==> src/rtl/ex_hazard_ctrl.sv <==
// ex_hazard_ctrl: execute-stage pipeline control.
// Tracks EX/MEM/WB destination shadows, produces registered operand-forward
// selects for EX, inserts a one-cycle bubble on load-use and squashes ID on
// a taken branch resolved in EX.
//
// Ports:
//   clk, reset          rising-edge clock, async active-low reset
//   id_valid            ID holds a real instruction
//   id_Rn/id_Rm         source registers, qualified by id_uses_Rn/id_uses_Rm
//   id_Rd               destination register
//   id_RegWrite         ID instruction writes Rd
//   id_MemRead          ID instruction is a load
//   br_taken_ex         branch in EX resolved taken this cycle
//   forwardA/forwardB   EX operand selects (00 reg, 01 MEM, 10 WB), registered
//   stall               hold PC and IF/ID (combinational)
//   flush               discard IF/ID (combinational)
//   ex_valid            instruction in EX is real, registered
module ex_hazard_ctrl #(
  parameter int unsigned REG_W    = 5,
  parameter int unsigned ZERO_REG = 31
) (
  input  logic             clk,
  input  logic             reset,
  input  logic             id_valid,
  input  logic [REG_W-1:0] id_Rn,
  input  logic [REG_W-1:0] id_Rm,
  input  logic             id_uses_Rn,
  input  logic             id_uses_Rm,
  input  logic [REG_W-1:0] id_Rd,
  input  logic             id_RegWrite,
  input  logic             id_MemRead,
  input  logic             br_taken_ex,
  output logic [1:0]       forwardA,
  output logic [1:0]       forwardB,
  output logic             stall,
  output logic             flush,
  output logic             ex_valid
);

  localparam logic [1:0] FWD_REG = 2'b00;
  localparam logic [1:0] FWD_MEM = 2'b01;
  localparam logic [1:0] FWD_WB  = 2'b10;

  typedef struct packed {
    logic             valid;
    logic [REG_W-1:0] rd;
    logic             reg_write;
    logic             mem_read;
  } shadow_t;

  typedef enum logic [0:0] {
    RUN    = 1'b0,
    LSTALL = 1'b1
  } state_t;

  state_t     state;
  state_t     state_nxt;
  shadow_t    ex_sh;
  shadow_t    mem_sh;
  shadow_t    wb_sh;
  logic       bubble;
  logic       ex_rn;
  logic       ex_rm;
  logic       mem_rn;
  logic       mem_rm;
  logic       load_use;
  logic [1:0] fwd_a_nxt;
  logic [1:0] fwd_b_nxt;

  // A stage produces src if it is a real writer of that register (never XZR).
  function automatic logic src_match(input shadow_t s, input logic [REG_W-1:0] src,
                                     input logic uses);
    return s.valid & s.reg_write & (s.rd == src) & (src != REG_W'(ZERO_REG)) & uses;
  endfunction

  assign ex_rn  = src_match(ex_sh,  id_Rn, id_uses_Rn);
  assign ex_rm  = src_match(ex_sh,  id_Rm, id_uses_Rm);
  assign mem_rn = src_match(mem_sh, id_Rn, id_uses_Rn);
  assign mem_rm = src_match(mem_sh, id_Rm, id_uses_Rm);

  assign load_use = id_valid & ex_sh.mem_read & (ex_rn | ex_rm);

  // Next-cycle selects: EX producer will be in MEM, MEM producer in WB.
  // The younger (EX) producer wins; a load in EX cannot forward yet.
  always_comb begin
    fwd_a_nxt = FWD_REG;
    fwd_b_nxt = FWD_REG;
    if (id_valid) begin
      if (ex_rn && !ex_sh.mem_read) fwd_a_nxt = FWD_MEM;
      else if (mem_rn)              fwd_a_nxt = FWD_WB;
      if (ex_rm && !ex_sh.mem_read) fwd_b_nxt = FWD_MEM;
      else if (mem_rm)              fwd_b_nxt = FWD_WB;
    end
  end

  // State register
  always_ff @(posedge clk or negedge reset) begin
    if (!reset) state <= RUN;
    else        state <= state_nxt;
  end

  // Next-state logic
  always_comb begin
    state_nxt = state;
    unique case (state)
      RUN:    if (!br_taken_ex && load_use) state_nxt = LSTALL;
      LSTALL: state_nxt = RUN;
    endcase
  end

  // Control outputs; a flush outranks a load-use stall, and reset silences both.
  always_comb begin
    stall  = 1'b0;
    flush  = 1'b0;
    bubble = 1'b0;
    if (reset) begin
      unique case (state)
        RUN: begin
          if (br_taken_ex) begin
            flush  = 1'b1;
            bubble = 1'b1;
          end else if (load_use) begin
            stall  = 1'b1;
            bubble = 1'b1;
          end
        end
        LSTALL: begin
          if (br_taken_ex) begin
            flush  = 1'b1;
            bubble = 1'b1;
          end
        end
      endcase
    end
  end

  // Shadow pipeline and registered forward selects
  always_ff @(posedge clk or negedge reset) begin
    if (!reset) begin
      ex_sh    <= '0;
      mem_sh   <= '0;
      wb_sh    <= '0;
      forwardA <= FWD_REG;
      forwardB <= FWD_REG;
    end else begin
      if (bubble || !id_valid) ex_sh <= '0;
      else ex_sh <= shadow_t'{valid: 1'b1, rd: id_Rd, reg_write: id_RegWrite,
                              mem_read: id_MemRead};
      mem_sh   <= ex_sh;
      wb_sh    <= mem_sh;
      forwardA <= bubble ? FWD_REG : fwd_a_nxt;
      forwardB <= bubble ? FWD_REG : fwd_b_nxt;
    end
  end

  assign ex_valid = ex_sh.valid;

  // Bubbles enter as all-zero, so an invalid shadow never carries control bits.
  a_clean_shadows: assert property (@(posedge clk) disable iff (!reset)
    (mem_sh.valid || mem_sh == '0) && (wb_sh.valid || wb_sh == '0));

endmodule

==> config.mk <==
export PLATFORM = asap7
export DESIGN_NAME = ex_hazard_ctrl
export DESIGN_NICKNAME = d
export VERILOG_FILES = /design/src/rtl/ex_hazard_ctrl.sv
export SDC_FILE = /design/constraint.sdc
export NUM_CORES = 1
export LEC_CHECK = 0
export ABC_AREA = 1
export BUFFER_PORTS_ARGS = -buffer_cell BUFx2_ASAP7_75t_R
export CORE_UTILIZATION = 37
export CORNER = TC
export CTS_BUF_LIST = BUFx16f_ASAP7_75t_R
export CTS_CLUSTER_DIAMETER = 25
export DETAILED_ROUTE_END_ITERATION = 10
export SLEW_MARGIN = 20
export SYNTH_ARGS = -nofsm -noshare
export SYNTH_HDL_FRONTEND = slang
export SYNTH_SLANG_ARGS = --single-unit
==> constraint.sdc <==
# times in ps, capacitances in fF
create_clock -name clk -period 674 [get_ports clk]
set_input_delay 0 -clock clk [delete_from_list [all_inputs] [get_ports clk]]
set_output_delay 0 -clock clk [all_outputs]
set_load 5 [all_outputs]
==> asap7_excerpts/config.mk <==
# From asap7/config.mk (excerpt)
# A value set with ?= is a default, which the design's own settings replace.
export DONT_USE_CELLS          = *x1p*_ASAP7* *xp*_ASAP7*
export DONT_USE_CELLS          += SDF* ICG*
export IO_PLACER_H             ?= M4
export IO_PLACER_V             ?= M5
export MIN_ROUTING_LAYER       ?= M2
export MIN_CLK_ROUTING_LAYER   ?= M4
export MAX_ROUTING_LAYER       ?= M7
==> asap7_excerpts/tech.lef <==
# From asap7/lef/asap7_tech_1x_201209.lef (excerpt)
LAYER M1
  TYPE ROUTING ;
  DIRECTION VERTICAL ;
  PITCH 0.036 ;
  WIDTH 0.018 ;
END M1
LAYER M2
  TYPE ROUTING ;
  DIRECTION HORIZONTAL ;
  WIDTH 0.018 ;
  PITCH 0.045 0.036 ;
END M2
LAYER M3
  TYPE ROUTING ;
  DIRECTION VERTICAL ;
  PITCH 0.036 ;
  WIDTH 0.018 ;
END M3
LAYER M4
  TYPE ROUTING ;
  DIRECTION HORIZONTAL ;
  PITCH 0.048 ;
  WIDTH 0.024 ;
END M4
LAYER M5
  TYPE ROUTING ;
  DIRECTION VERTICAL ;
  PITCH 0.048 ;
  WIDTH 0.024 ;
END M5
LAYER M6
  TYPE ROUTING ;
  DIRECTION HORIZONTAL ;
  PITCH 0.064 ;
  WIDTH 0.032 ;
END M6
LAYER M7
  TYPE ROUTING ;
  DIRECTION VERTICAL ;
  PITCH 0.064 ;
  WIDTH 0.032 ;
  TYPE ROUTING ;
  DIRECTION VERTICAL ;
END M7
# From asap7/lef/asap7sc7p5t_28_R_1x_220121a.lef (excerpt)
SITE asap7sc7p5t
  CLASS CORE ;
  SIZE 0.054 BY 0.270 ;
END asap7sc7p5t
==> asap7_excerpts/setRC.tcl <==
# From asap7/setRC.tcl (excerpt)
# Resistance in kohm and capacitance in fF, per um of wire. Final timing uses extracted values instead.
set_layer_rc -layer M2 -resistance 4.62311E-02 -capacitance 1.84542E-01
set_layer_rc -layer M3 -resistance 3.63251E-02 -capacitance 1.53955E-01
set_layer_rc -layer M4 -resistance 2.03083E-02 -capacitance 1.89434E-01
set_layer_rc -layer M5 -resistance 1.93005E-02 -capacitance 1.71593E-01
set_layer_rc -layer M6 -resistance 1.18619E-02 -capacitance 1.76146E-01
set_layer_rc -layer M7 -resistance 1.25311E-02 -capacitance 1.47030E-01
set_wire_rc -signal -resistance 3.23151E-02 -capacitance 1.73323E-01
set_wire_rc -clock -resistance 5.13971E-02 -capacitance 1.44549E-01
==> asap7_excerpts/cells.lib <==
/* An excerpt, not the whole library; the values are those that the flow read. It holds, for a
   selection of cell families, the type with the most total area after synthesis of the first run.
   Some cells of the worst setup path after layout of the first run are included. Delay tables are
   given for some arcs of that path, cut to the rows and columns near its slews and loads. Of an
   arc's conditions, only those that set its delay on the path are kept. Further tables are
   examples, with their first few index points only. Units and nominal conditions, the same in each
   file, are given once. Everything else is left out. */
/* asap7/lib/NLDM/asap7sc7p5t_OA_RVT_TT_nldm_211120.lib.gz */
library (asap7sc7p5t_OA_RVT_TT_nldm_211120) {
  delay_model : table_lookup;
  capacitive_load_unit (1,ff);
  leakage_power_unit : "1pW";
  time_unit : "1ps";
  voltage_unit : "1V";
  input_threshold_pct_fall : 50;
  input_threshold_pct_rise : 50;
  nom_temperature : 25;
  nom_voltage : 0.7;
  output_threshold_pct_fall : 50;
  output_threshold_pct_rise : 50;
  slew_lower_threshold_pct_fall : 10;
  slew_lower_threshold_pct_rise : 10;
  slew_upper_threshold_pct_fall : 90;
  slew_upper_threshold_pct_rise : 90;
  operating_conditions (PVT_0P7V_25C) {
    process : 1;
    temperature : 25;
    voltage : 0.7;
  }
  lu_table_template (delay_template_7x7_x1) {
    variable_1 : input_net_transition;
    variable_2 : total_output_net_capacitance;
  }
  cell (OAI21x1_ASAP7_75t_R) {
    area : 0.11664;
    pin (Y) {
      direction : output;
      function : "(!A1 * !A2) + (!B)";
      max_capacitance : 46.08;
      timing () {
        related_pin : "A2";
        timing_sense : negative_unate;
        timing_type : combinational;
        cell_rise (delay_template_7x7_x1) {
          index_1 ("20, 40");
          index_2 ("11.52, 23.04, 46.08");
          values ( \
            "56.3046, 100.952, 189.98", \
            "61.8334, 106.403, 195.057" \
          );
        }
      }
    }
    pin (A1) {
      direction : input;
      capacitance : 1.1124;
    }
    pin (A2) {
      direction : input;
      capacitance : 0.952497;
    }
    pin (B) {
      direction : input;
      capacitance : 1.25069;
    }
  }
}
/* asap7/lib/NLDM/asap7sc7p5t_SEQ_RVT_TT_nldm_220123.lib */
library (asap7sc7p5t_SEQ_RVT_TT_nldm_220123) {
  lu_table_template (delay_template_7x7) {
    variable_1 : input_net_transition;
    variable_2 : total_output_net_capacitance;
  }
  power_lut_template (passive_power_template_7x1) {
    variable_1 : input_transition_time;
  }
  cell (DFFASRHQNx1_ASAP7_75t_R) {
    area : 0.37908;
    leakage_power () {
      value : 288.555;
    }
    pin (QN) {
      direction : output;
      function : "IQN";
      max_capacitance : 46.08;
      timing () {
        related_pin : "CLK";
        timing_sense : non_unate;
        timing_type : rising_edge;
        cell_rise (delay_template_7x7) {
          index_1 ("5, 10, 20");
          index_2 ("2.88, 5.76");
          values ( \
            "65.0016, 79.1087", \
            "66.7304, 80.8384", \
            "70.0939, 84.197" \
          );
        }
      }
    }
    pin (CLK) {
      direction : input;
      capacitance : 0.462899;
      internal_power () {
        when : "(!D * !RESETN * !SETN * !QN)";
        rise_power (passive_power_template_7x1) {
          index_1 ("5, 10");
          values ( \
            "0.267014, 0.264108" \
          );
        }
      }
    }
    pin (D) {
      direction : input;
      capacitance : 0.561679;
    }
    pin (RESETN) {
      direction : input;
      capacitance : 0.73979;
    }
    pin (SETN) {
      direction : input;
      capacitance : 1.07945;
    }
    ff (IQN,IQNN) {
      clear : "!SETN";
      clocked_on : "CLK";
      next_state : "!D";
      preset : "!RESETN";
    }
  }
}
/* asap7/lib/NLDM/asap7sc7p5t_SIMPLE_RVT_TT_nldm_211120.lib.gz */
library (asap7sc7p5t_SIMPLE_RVT_TT_nldm_211120) {
  lu_table_template (delay_template_7x7_x1) {
    variable_1 : input_net_transition;
    variable_2 : total_output_net_capacitance;
  }
  power_lut_template (power_template_7x7_x1) {
    variable_1 : input_transition_time;
    variable_2 : total_output_net_capacitance;
  }
  cell (NAND2x1_ASAP7_75t_R) {
    area : 0.08748;
    leakage_power () {
      value : 91.2355;
    }
    pin (Y) {
      direction : output;
      function : "(!A) + (!B)";
      max_capacitance : 46.08;
    }
    pin (A) {
      direction : input;
      capacitance : 0.990183;
    }
    pin (B) {
      direction : input;
      capacitance : 0.990331;
    }
  }
  cell (NOR2x1_ASAP7_75t_R) {
    area : 0.08748;
    pin (Y) {
      direction : output;
      function : "(!A * !B)";
      max_capacitance : 46.08;
      timing () {
        related_pin : "B";
        timing_sense : negative_unate;
        timing_type : combinational;
        cell_fall (delay_template_7x7_x1) {
          index_1 ("80, 160, 320");
          index_2 ("0.72, 1.44");
          values ( \
            "20.1884, 25.9605", \
            "26.9752, 34.8514", \
            "36.3657, 47.0843" \
          );
        }
      }
    }
    pin (A) {
      direction : input;
      capacitance : 1.00136;
    }
    pin (B) {
      direction : input;
      capacitance : 1.01718;
    }
  }
  cell (NOR2x2_ASAP7_75t_R) {
    area : 0.1458;
    leakage_power () {
      value : 164.126;
    }
    pin (Y) {
      direction : output;
      function : "(!A * !B)";
      max_capacitance : 92.16;
      internal_power () {
        related_pin : "B";
        rise_power (power_template_7x7_x1) {
          index_1 ("5, 10");
          index_2 ("1.44, 2.88");
          values ( \
            "0.460169, 0.466281", \
            "0.449208, 0.460003" \
          );
        }
      }
    }
    pin (A) {
      direction : input;
      capacitance : 1.93079;
    }
    pin (B) {
      direction : input;
      capacitance : 2.05083;
    }
  }
  cell (XNOR2x1_ASAP7_75t_R) {
    area : 0.17496;
    leakage_power () {
      value : 232.348;
    }
    pin (Y) {
      direction : output;
      function : "(A * B) + (!A * !B)";
      max_capacitance : 46.08;
    }
    pin (A) {
      direction : input;
      capacitance : 1.51956;
    }
    pin (B) {
      direction : input;
      capacitance : 1.51635;
    }
  }
  cell (XNOR2x2_ASAP7_75t_R) {
    area : 0.16038;
    pin (Y) {
      direction : output;
      function : "(A * B) + (!A * !B)";
      max_capacitance : 92.16;
      timing () {
        related_pin : "B";
        timing_sense : negative_unate;
        timing_type : combinational;
        when : "!A";
        cell_fall (delay_template_7x7_x1) {
          index_1 ("40, 80");
          index_2 ("1.44, 2.88, 5.76");
          values ( \
            "42.1618, 45.8018, 51.7357", \
            "47.7911, 51.4048, 57.3205" \
          );
        }
      }
    }
    pin (A) {
      direction : input;
      capacitance : 0.972655;
    }
    pin (B) {
      direction : input;
      capacitance : 0.940348;
    }
  }
}
# Yosys cells after proc, flatten, opt, wreduce, memory -nomap -nowiden
# Index checks and enable logic that the tools add are counted.
# W data, S select, Z words.
[classes]
n_eq_ne = 6
mux = 20
bitwise_logic = 18
reduce_logical = 7
[ops]
columns = ["op", "n"]
rows = [
  ["$eq A5 B5 Y1", 4],
  ["$and A1 B1 Y1", 16],
  ["$mux W2", 8],
  ["$ne A5 B5 Y1 const B", 2],
  ["$mux W1", 9],
  ["$mux W8", 1],
  ["$pmux W1 S2", 2],
  ["$logic_and A1 B1 Y1", 3],
  ["$logic_not A1 Y1", 3],
  ["$logic_or A1 B1 Y1", 1],
  ["$not A1 Y1", 1],
  ["$or A1 B1 Y1", 1],
]
[totals]
reg_bits = 20
in_bits = 23
output_inout_bits = 7
elab_cells = 61

# Longest topological paths before layout
# Gate-level depths: netlist of the first run.
[logic_depth]
depth_word = 12
ltp_mapped = 9

# Worst setup path after synthesis of the first run
# OpenSTA, ideal clock, no wires.
[synth_timing]
path_kind = "register to register"
start = "reg ex_sh[2] in the netlist's numbering"
end = "reg ex_sh[0] in the netlist's numbering"
t_arrival_ps = 234.0
required_ps = 654.3
slack_ps = 420.3
path_stages_with_launch = 9
synth_period_minus_slack_ps = 253.7
cell_sequence = "DFFASRHQNx1 > XNOR2x2 > NOR2x2 > NAND2x1 > NOR2x1 > OAI21x1 > OAI21x1 > BUFx12f > NOR2x2"
[synth_between]
elab_chain_cells = 12
elab_cells_between_ends = 16
cone_classes = "2 x eq/ne; 5 x mux; 8 x bitwise; 1 x reduce/logical"
[synth_rtl]
columns = ["element", "line", "text"]
rows = [
  ["start, declared", "58", "shadow_t ex_sh;"],
  ["start signal, assigned", "147", "else ex_sh <= shadow_t'{valid: 1'b1, rd: id_Rd, reg_write: id_RegWrite,"],
  ["$eq A5 B5 Y1", "73", "return s.valid & s.reg_write & (s.rd == src) & (src != REG_W'(ZERO_REG)) & uses;"],
  ["$and A1 B1 Y1 (3 in series)", "73", ""],
  ["$or A1 B1 Y1 (*)", "81", "assign load_use = id_valid & ex_sh.mem_read & (ex_rn | ex_rm);"],
  ["$and A1 B1 Y1 (*)", "81", ""],
  ["$mux W1 (*)", "122", "end else if (load_use) begin"],
  ["$mux W1 (*)", "119", "if (br_taken_ex) begin"],
  ["$pmux W1 S2 (*)", "117", "unique case (state)"],
  ["$mux W1 (*)", "116", "if (reset) begin"],
  ["$logic_or A1 B1 Y1 (*)", "146", "if (bubble || !id_valid) ex_sh <= '0;"],
  ["$mux W8 (*)", "146", ""],
]
# Mark *: on every way between the ends. The rest lies on a longest branch, timed or not.

# Worst setup path in the final report of the first run
[layout_timing]
start = "reg ex_sh[6] in the netlist's numbering"
end = "reg forwardB[1]"
[layout_between]
elab_chain_cells = 11
elab_cells_between_ends = 18
cone_classes = "2 x eq/ne; 7 x mux; 8 x bitwise; 1 x reduce/logical"
[layout_rtl]
columns = ["element", "line", "text"]
rows = [
  ["$eq A5 B5 Y1", "73", ""],
  ["$and A1 B1 Y1 (3 in series)", "73", ""],
  ["$or A1 B1 Y1", "81", ""],
  ["$and A1 B1 Y1", "81", ""],
  ["$mux W1", "122", ""],
  ["$mux W1", "119", ""],
  ["$pmux W1 S2", "117", ""],
  ["$mux W1", "116", ""],
  ["$mux W2 (*)", "152", "forwardB <= bubble ? FWD_REG : fwd_b_nxt;"],
  ["end signal, assigned", "152", ""],
  ["end, declared", "34", "output logic [1:0] forwardB,"],
]
# Marked as above.

# The excerpt's cells in the synthesized netlist of the first run
[synth_cell_usage]
columns = ["cell", "n", "area_um2"]
rows = [
  ["DFFASRHQNx1", 20, 7.582],
  ["NOR2x2", 11, 1.604],
  ["NAND2x1", 16, 1.400],
  ["NOR2x1", 16, 1.400],
  ["XNOR2x1", 6, 1.050],
  ["XNOR2x2", 4, 0.642],
  ["OAI21x1", 3, 0.350],
  ["other types (16)", 52, 4.520],
  ["all cells", 128, 18.546],
]

# Worst setup path after layout of the first run, arc by arc
# Loads are pin plus wire capacitance. Wire resistance can move a delay away from a plain table lookup.
[layout_launch]
path_kind = "register to register"
launch_clock_arrival_ps = 36.2
[layout_arcs]
columns = ["cell", "arc", "edges", "input_wire_delay_ps", "in_slew_ps", "output_load_fF", "arc_delay_ps", "out_arrival_ps"]
rows = [
  ["DFFASRHQNx1", "CLK to QN", "rise to rise", 0.0, 10.2, 3.52, 69.8, 105.9],
  ["XNOR2x2", "B to Y", "rise to fall", 0.4, 45.8, 2.35, 45.2, 151.5],
  ["NOR2x1", "A to Y", "fall to rise", 0.2, 15.6, 1.15, 14.2, 166.0],
  ["NAND2x1", "A to Y", "rise to fall", 0.1, 16.1, 1.10, 11.1, 177.2],
  ["NOR2x1", "B to Y", "fall to rise", 0.1, 12.4, 1.05, 11.7, 189.1],
  ["OAI21x1", "A2 to Y", "rise to fall", 0.1, 14.6, 3.57, 18.4, 207.5],
  ["OAI21x1", "A2 to Y", "fall to rise", 0.2, 28.8, 23.69, 103.2, 310.9],
  ["NOR2x1", "B to Y", "rise to fall", 2.5, 220.8, 0.76, 31.0, 344.4],
]
[layout_capture]
t_arrival_ps = 344.5
required_ps = 700.0
slack_ps = 355.5

==> results_dict.tcl, run 1 <==
set metrics [dict create \
    status "finished clean" \
    synth-seq-cells 20 \
    h-tree-depth 1 \
    dieArea_um2 82.4 \
    post-route-min-period_ps 319 \
    p_per_area_mw_per_mm2 3640 \
    p_leak_nw 15.6 \
    wl_um 305 \
    post-route-util_pct 51.7 \
    ys_types 23 \
    seqPwrFrac_pct 28.8 \
    antenna_left 0 \
    clk_pin_slew_ps 10 \
    p_switching_mw 0.0253 \
    worst_r2r_path_depth 7 \
    yosysTopAreaCellShare_pct 40.9 \
    drive_gt1_share_pct 40.0 \
    async_reset_ff_share_pct 100 \
    cts.sinks 20 \
    synth.most_common_cell "INVx1" \
    dpl.hpwl_um 262 \
    fmax_mhz 3140 \
    cts_buffer_depth 2 \
    postCtsSetupBuffers 0 \
    hold_depth 4 \
    crit_top_cell "NOR2x1" \
    core_area_um2 47.4 \
    drtIter0Drc 12 \
    die_h_um 9.08 \
    synth_common_cells "22 x INVx1, 20 x DFFASRHQNx1, 16 x NAND2x1, 16 x NOR2x1, 11 x NOR2x2" \
    die_w_um 9.08 \
    postSynthCellCount 128 \
    intPower_mw 0.0638 \
    cts_resized 0 \
    pwr-share-comb_pct 20.7 \
    finalCritPeriodShare_pct 47.3 \
    firstDrtPassIters 2 \
    drc 0 \
    synth_flop_cell "DFFASRHQNx1" \
    area_delta_synth_final_pct 32.2 \
    setup_violations 0 \
    io_buffers 29 \
    ir_drop_uv 1160 \
    grt-ovfl-total 0 \
    holdWs_ps 3.50 \
    gp_congestion 0.483 \
    min_path_type "primary input to flip-flop" \
    slew_headroom_pct 30.9 \
    grt_pass1_vias 1228 \
    clock-root-buffer "BUFx16f" \
    cp_slowest_stage_delay_ps 103 \
    end_kind "flip-flop" \
    clkPwrFrac_pct 50.5 \
    via_per_inst 4.68 \
    timing.setup.tns_ps 0 \
    rsz0062_at_grt "no" \
    hold_viol_final 0 \
    maxCapViolCount 0 \
    crit_required_ps 700 \
    grt_util_all_layers_pct 5.34 \
    yosys_warnings 1 \
    crit_path_top_delay_cell "OAI21x1" \
    cts_tree "done" \
    yosysSeqAreaShare_pct 40.9 \
    ios 30 \
    row_count 25 \
    fin_cells 240 \
    place_inst 225 \
    synth.area.top_cells "DFFASRHQNx1 41%, NOR2x2 8.6%, NAND2x1 7.5%" \
    crit_fanout 12 \
    arrival_ps 344 \
    tightestPinTransition_ps 221 \
    start_util_pct 39.1 \
    clk_latency_ps 36 \
    cts_buffers 3 \
    cp-start-kind "flip-flop" \
    grt_pass1_wl_um 530 \
    nNetsFinal 214 \
    syn_area_per_cell_um2 0.145 \
    final_max_slew_viol_count 0 \
    yosys.area.top_type "DFFASRHQNx1" \
    route.detailed.wl_per_inst_um 1.27 \
    crit_chain "XNOR2x2 -> NOR2x1 -> NAND2x1 -> NOR2x1 -> OAI21x1 -> OAI21x1 -> NOR2x1" \
    crit_type "flip-flop to flip-flop" \
    netlist_area_um2 18.5 \
    antennaDiodeCount 0 \
    skew_ps 1.64 \
    dr_total_vias 1123 \
    p_sw_share_pct 28.4 \
    cts_hold_buf 11 \
    grt_max_degree 21 \
]
layout by cell type, fill, tap and decap left out:
| cell type | count |
|---|---|
| OR2x2 | 3 |
| AOI211x1 | 1 |
| BUFx16f | 3 |
| AOI22x1 | 1 |
| NAND3x1 | 2 |
| BUFx2 | 40 |
| NOR3x1 | 1 |
| DFFASRHQNx1 | 20 |
| AND4x1 | 2 |
| INVx1 | 22 |
| XNOR2x2 | 4 |
| OAI21x1 | 3 |
| XOR2x2 | 5 |
| INVx3 | 1 |
| XNOR2x1 | 6 |
| AND3x1 | 4 |
| OA22x2 | 1 |
| TIEHIx1 | 20 |
| NOR2x2 | 11 |
| NAND2x1 | 16 |
| INVx2 | 3 |
| NOR2x1 | 16 |
| AND2x2 | 4 |
| NAND2x2 | 1 |
metrics by stage:
| step | total power [mW] | instance area [um2] | worst slack [ps] |
|---|---|---|---|
| 2_1_floorplan | 0.0387 | 19.4 | 420 |
| 3_3_place_gp | 0.0434 | 22.7 | 357 |
| 3_5_place_dp | 0.0436 | 22.7 | 351 |
| 4_1_cts | 0.0899 | 24.5 | 351 |
| 5_1_grt | 0.0918 | 24.5 | 342 |
| 6_report | 0.0891 | 24.5 | 355 |
power by group through the flow:
stage / Combinational, mW / Clock, mW / Sequential (mW)
after floorplan: 0.0128 / 0 / 0.0259
after global placement: 0.0174 / 0 / 0.0261
after detailed placement: 0.0175 / 0 / 0.0261
after CTS: 0.0187 / 0.0455 / 0.0257
after global routing: 0.0195 / 0.0465 / 0.0258
final: 0.0185 / 0.0450 / 0.0257
critical path, delay by kind of cell (launching register included):
family          cells  cell delay [ps]
simple gates        4               68
xor+xnor            1               45
compound gates      2              122
flops               1               70
final cells by class:
class                           count  area, um2
Timing Repair Buffer               40       2.92
Tap cell                           50       1.46
Inverter                           25       1.15
Clock buffer                        3      0.962
Clock inverter                      1     0.0583
Tie cell                           20      0.875
Fill cell                         272       22.9
Multi-Input combinational cell     81       9.51
Sequential cell                    20       7.58
flip-flops by register name (all words and copies together) (netlist names):
signal,count
ex_valid,1
state,1
mem_sh,7
forwardB,2
forwardA,2
ex_sh,7
cells by family (layout without fill, tap and decap cells):
logic type,after synthesis,count (layout),share of synthesized area [%]
AOI/OAI and AO/OA,6,6,4.40
xor gates and xnor gates,15,15,13.4
and+or+nand+nor,60,60,33.4
other,1,20,0.236
DFF,20,20,40.9
buffers and inverters,26,69,7.63
metal layers:
metal  GRT usage [%]  vias up  routed length [um]  part of all wire [%]
M7                 0        -                   0                     0
M6                 0        0                   0                     0
M5              2.54        0                  22                   7.2
M4              2.07       24                  20                   6.6
M3              11.7       45                 162                    53
M2              9.64      581                 100                    33
M1                 -      473                   -                     -
final timing paths:
| path | startpoint | endpoint | slack [ps] |
|---|---|---|---|
| setup / recovery | ex_sh[6]$_DFF_PN0_ | forwardB[1]$_DFF_PN0_ | 355 |
| hold / removal | id_RegWrite | ex_sh[1]$_DFF_PN0_ | 4 |
| setup reg to reg | ex_sh[6]$_DFF_PN0_ | forwardB[1]$_DFF_PN0_ | 355 |
| hold reg to reg | ex_sh[1]$_DFF_PN0_ | mem_sh[1]$_DFF_PN0_ | 55 |
| max in group asynchronous | reset | ex_sh[0]$_DFF_PN0_ | 639 |
| min in group asynchronous | reset | ex_sh[6]$_DFF_PN0_ | 13 |
Note: power is estimated with default switching activity, not from simulation.
==> run 2, diff against run 1 <==
==> constraint.sdc (replaced) <==
# times in ps, capacitances in fF
create_clock -name clk -period 260 [get_ports clk]
set_input_delay 0 -clock clk [delete_from_list [all_inputs] [get_ports clk]]
set_output_delay 0 -clock clk [all_outputs]
set_load 5 [all_outputs]
==> run 2 against run 1 <==
Compared with the run above: the run now ends with setup timing unresolved; utilization up 1.4 points; cell count is 2.5% higher; total power rose to 2.6 times the previous value; worst hold slack worse by 0.46 ps; sequential power grew to 2.6 times the previous value; cell area is 2.6% higher; flip-flop and latch count stayed put; critical path depth up 1; clock power rose to 2.6 times the previous value; worst setup slack got worse by 360 ps; sequential share of layout area fell by 0.79 points; critical path type is now flip-flop to output pin; highest routed layer unchanged.
==> results_dict.tcl, run 2 (same netlist as run 1, synthesis figures left out) <==
set metrics [dict create \
    gp_congestion 0.479 \
    firstDrtPassIters 2 \
    via_per_inst 4.82 \
    crit_fanout 3 \
    final_max_slew_viol_count 0 \
    drtIter0Drc 26 \
    ir_drop_uv 3180 \
    crit_required_ps 260 \
    drc 0 \
    violations "setup timing" \
    layout_commonest_cell "BUFx2" \
    core_area_um2 47.4 \
    dieArea_um2 82.4 \
    cts_buffer_depth 2 \
    crit_type "flip-flop to output pin" \
    grt-ovfl-total 0 \
    cp-start-kind "flip-flop" \
    grt_max_degree 16 \
    post-route-min-period_ps 265 \
    fmax_mhz 3780 \
    grt_util_all_layers_pct 5.48 \
    post-route-util_pct 53.1 \
    drive_gt1_share_pct 41.8 \
    maxCapViolCount 0 \
    holdWs_ps 3.05 \
    end_kind "output pin" \
    p_per_area_mw_per_mm2 9290 \
    layout_common_cells "40 x BUFx2, 22 x INVx1, 20 x DFFASRHQNx1, 20 x TIEHIx1" \
    place_inst 228 \
    dr_total_vias 1185 \
    fin_cells 246 \
    grt_pass1_wl_um 542 \
    skew_ps 1.87 \
    p_leak_nw 16.7 \
    hold_viol_final 0 \
    power_mw 0.234 \
    setup_ws_ps -4.79 \
    io_buffers 29 \
    min_path_type "primary input to flip-flop" \
    cts.sinks 20 \
    die_h_um 9.08 \
    tightestPinTransition_ps 50.8 \
    timing.setup.tns_ps -4.79 \
    clk_latency_ps 36 \
    setup_violations 1 \
    clk_pin_slew_ps 12 \
    die_w_um 9.08 \
    cts_tree "done" \
    grt_pass1_vias 1282 \
    status "finished, violations left" \
    h-tree-depth 1 \
    rsz0062_at_grt "yes" \
    area_delta_synth_final_pct 35.6 \
    dr_wl_m4_um 23 \
    route.detailed.wl_per_inst_um 1.30 \
    arrival_ps 265 \
    ios 30 \
    antennaDiodeCount 0 \
    largest_registers "ex_sh: 7 flops, mem_sh: 7 flops" \
    dpl.hpwl_um 273 \
    row_count 25 \
    drt-m2-wl_um 99 \
    nNetsFinal 220 \
    slew_headroom_pct 84.1 \
    finalCritPeriodShare_pct 102 \
    wl_um 320 \
    cts_buffers 3 \
    antenna_left 0 \
    clock-root-buffer "BUFx16f" \
    fillers 257 \
    start_util_pct 39.1 \
    wl_m3_um 174 \
]
run 2: final cells by class:
| type | count | area [um2] | area share, % |
|---|---|---|---|
| inverters | 25 | 1.15 | 4.58 |
| well taps | 50 | 1.46 | 5.80 |
| tie cells | 20 | 0.875 | 3.48 |
| repair buffers | 46 | 3.56 | 14.1 |
| clock inverters | 1 | 0.0583 | 0.232 |
| flip-flops and latches | 20 | 7.58 | 30.1 |
| multi-input cells | 81 | 9.51 | 37.8 |
| clock buffers | 3 | 0.962 | 3.83 |
run 2: worst paths after layout:
check / from / to / slack (ps) / depth (start not counted)
worst max-delay path: ex_sh[6]$_DFF_PN0_ / stall / -5 / 8
worst min-delay path: id_Rd[1] / ex_sh[3]$_DFF_PN0_ / 3 / 4
worst max register to register: ex_sh[6]$_DFF_PN0_ / state$_DFF_PN0_ / 10 / 9
worst min register to register: ex_sh[1]$_DFF_PN0_ / mem_sh[1]$_DFF_PN0_ / 54 / 1
max in group asynchronous: reset / ex_sh[0]$_DFF_PN0_ / 223 / 4
min in group asynchronous: reset / forwardA[0]$_DFF_PN0_ / 14 / 4
run 2: report_power, final:
group	internal (mW)	total, mW	switching [mW]
clock	0.0809	0.117	0.0365
sequential	0.0628	0.0666	0.00374
combinational	0.0230	0.0497	0.0267
run 2: timing repair:
item	in CTS	in global routing
endpoints found under the setup margin	1	2
setup buffers	2	0
hold buffers	12	0
pin swaps	6	1
endpoints found under the hold margin	13	0
resized for setup	1	1
run 2: stage by stage:
| stage | cell area, um2 | worst slack, ps |
|---|---|---|
| floorplan | 19.4 | 6.31 |
| global placement | 23.0 | 8.93 |
| detailed placement | 23.0 | 6.62 |
| CTS | 25.1 | -5.12 |
| global route | 25.2 | -14.0 |
| finish | 25.2 | -4.79 |
run 2: metal layers:
metal  vias up  global-route usage [%]  part of all wire [%]
M7           -                       0                     0
M6           0                       0                     0
M5           0                    2.71                   7.2
M4          23                    2.02                   7.2
M3          52                    12.2                    54
M2         627                    9.66                    31
M1         483                       -                     -
run 2: worst max-delay path: stages, from the launching register on:
cell and delay, ps:
DFFASRHQNx1 70, XNOR2x1 29, NOR2x1 17, NAND2x1 18, NOR2x2 16, OAI21x1 18
BUFx3 23, NOR3x1 11, BUFx3 25
==> run 3, diff against run 2 <==
--- a/config.mk
+++ b/config.mk
@@ -12,6 +12,7 @@
 export CTS_BUF_LIST = BUFx16f_ASAP7_75t_R
 export CTS_CLUSTER_DIAMETER = 25
 export DETAILED_ROUTE_END_ITERATION = 10
+export REMOVE_ABC_BUFFERS = 1
 export SLEW_MARGIN = 20
 export SYNTH_ARGS = -nofsm -noshare
 export SYNTH_HDL_FRONTEND = slang
==> run 3 against run 2 <==
Compared with the run above: the run still ends with setup timing unresolved; cell count up 0.41%; sequential share of layout area down 0.17 points; register-to-register slack worse by 2 ps; worst setup slack worse by 1.4 ps; die area unchanged; combinational power up 2%; clock skew down 0.39 ps; clock power down 4%.
==> results_dict.tcl, run 3 (same netlist as run 1, synthesis figures left out) <==
set metrics [dict create \
    place_inst 228 \
    worst_r2r_path_depth 8 \
    grt_max_degree 17 \
    min_path_type "primary input to flip-flop" \
    p_per_area_mw_per_mm2 9090 \
    use_m2_pct 10.1 \
    pre_cts_slack_ps 2.01 \
    grt_pass1_vias 1288 \
    h-tree-depth 1 \
    antenna_left 0 \
    dpl.hpwl_um 264 \
    fillers 269 \
    timing.rr.start "ex_sh[3]$_DFF_PN0_" \
    layout_commonest_cell "BUFx2" \
    layout_common_cells "40 x BUFx2, 22 x INVx1, 20 x DFFASRHQNx1, 20 x TIEHIx1" \
    post-route-min-period_ps 266 \
    die_w_um 9.08 \
    cts.sinks 20 \
    drc 0 \
    maxCapViolCount 0 \
    place_area_um2 23.0 \
    crit_fanout 3 \
    rsz0062_at_grt "yes" \
    status "finished, violations left" \
    finalCritPeriodShare_pct 102 \
    grt-busiest-layer "M3" \
    grt_util_all_layers_pct 5.39 \
    tightestPinTransition_ps 50.4 \
    hold_viol_final 0 \
    timing.setup.tns_ps -6.19 \
    arrival_ps 266 \
    ios 30 \
    end_kind "output pin" \
    multi_input_area_um2 9.51 \
    largest_registers "ex_sh: 7 flops, mem_sh: 7 flops" \
    clkPwrFrac_pct 48.9 \
    cp-start-kind "flip-flop" \
    grt_pass1_wl_um 538 \
    wl_um 312 \
    startpoint "ex_sh[3]$_DFF_PN0_" \
    p_leak_nw 16.8 \
    hold_depth 4 \
    drive_gt1_share_pct 42.1 \
    fin_cells 247 \
    post-route-util_pct 53.4 \
    p_sw_share_pct 27.4 \
    antennaDiodeCount 0 \
    pwr-share-comb_pct 22.1 \
    register_area_um2 7.58 \
    crit_required_ps 260 \
    setup_ws_ps -6.19 \
    slew_headroom_pct 84.3 \
    clk_pin_slew_ps 10 \
    drtIter0Drc 10 \
    via_per_inst 4.86 \
    intPower_mw 0.167 \
    cts_tree "done" \
    p_switching_mw 0.0630 \
    route.detailed.wl_per_inst_um 1.26 \
    core_area_um2 47.4 \
    dr_total_vias 1200 \
    start_util_pct 39.1 \
    clk_latency_ps 36 \
    fmax_mhz 3760 \
    grt-ovfl-total 0 \
    row_count 25 \
    area_delta_synth_final_pct 36.4 \
    cts_buffer_depth 2 \
    gp_congestion 0.525 \
    skew_ps 1.49 \
    r2r_end "forwardA[0]$_DFF_PN0_" \
    power_mw 0.230 \
    die_h_um 9.08 \
    post-route-cell-area_um2 25.3 \
    final_max_slew_viol_count 0 \
    crit_type "flip-flop to output pin" \
    use_m4_pct 1.55 \
    violations "setup timing" \
    ir_drop_uv 3330 \
    io_buffers 29 \
    holdWs_ps 4.34 \
    firstDrtPassIters 3 \
    use_m3_pct 11.1 \
    nNetsFinal 222 \
    clock-root-buffer "BUFx16f" \
    dieArea_um2 82.4 \
    r2r_slack_ps 8 \
    crit_end "stall" \
    setup_violations 1 \
    cts_buffers 3 \
    seqPwrFrac_pct 29.0 \
]
-- run 3: cell types whose count changed in the layout (fill, tap and decap cells not counted), sizes merged --
cell	change
INV	-1
BUF	+2
-- run 3: area by class of cell --
type,count,area share [%]
inverters,25,4.55
multi-input cells,81,37.6
tie cells,20,3.46
clock buffers,3,3.80
repair buffers,48,14.9
flip-flops and latches,20,30.0
well taps,50,5.76
-- run 3: how the worst min path moves through the flow --
stage / from / endpoint / slack, ps
after CTS: id_MemRead / ex_sh[0]$_DFF_PN0_ / 4
after global placement: reset / ex_sh[6]$_DFF_PN0_ / -2
after floorplan: reset / ex_sh[0]$_DFF_PN0_ / -21
after detailed placement: reset / forwardA[1]$_DFF_PN0_ / -2
final: id_Rd[2] / ex_sh[4]$_DFF_PN0_ / 4
after global routing: id_Rd[2] / ex_sh[4]$_DFF_PN0_ / 4
-- run 3: timing repair --
item,4_1_cts,5_1_grt
hold buffers,12,0
setup buffers,3,0
gates cloned,0,1
pin swaps,6,0
resized for setup,1,2
setup endpoints to repair,1,2
endpoints found under the hold margin,28,0
-- run 3: worst max-delay path: stages, from the launching register on --
cell and delay [ps]:
DFFASRHQNx1 72, XNOR2x2 38, NOR2x1 13, NAND2x1 15, NOR2x1 13, OAI21x1 18, BUFx3 22, NOR3x1 10
BUFx3 26
-- run 3: power groups by stage --
stage                     registers (mW)  logic [mW]  clock network (mW)
final                             0.0667      0.0509               0.112
after global placement            0.0676      0.0455                   0
after floorplan                   0.0672      0.0320                   0
after detailed placement          0.0677      0.0458                   0
after global routing              0.0670      0.0535               0.116
after CTS                         0.0667      0.0503               0.113
-- run 3: metal layers --
layer	part of all wire (%)	up-vias	routed length, um
M1	-	487	-
M2	34	645	105
M3	50	47	157
M4	7.4	21	23
M5	8.0	0	25
M6	0	0	0
M7	0	-	0
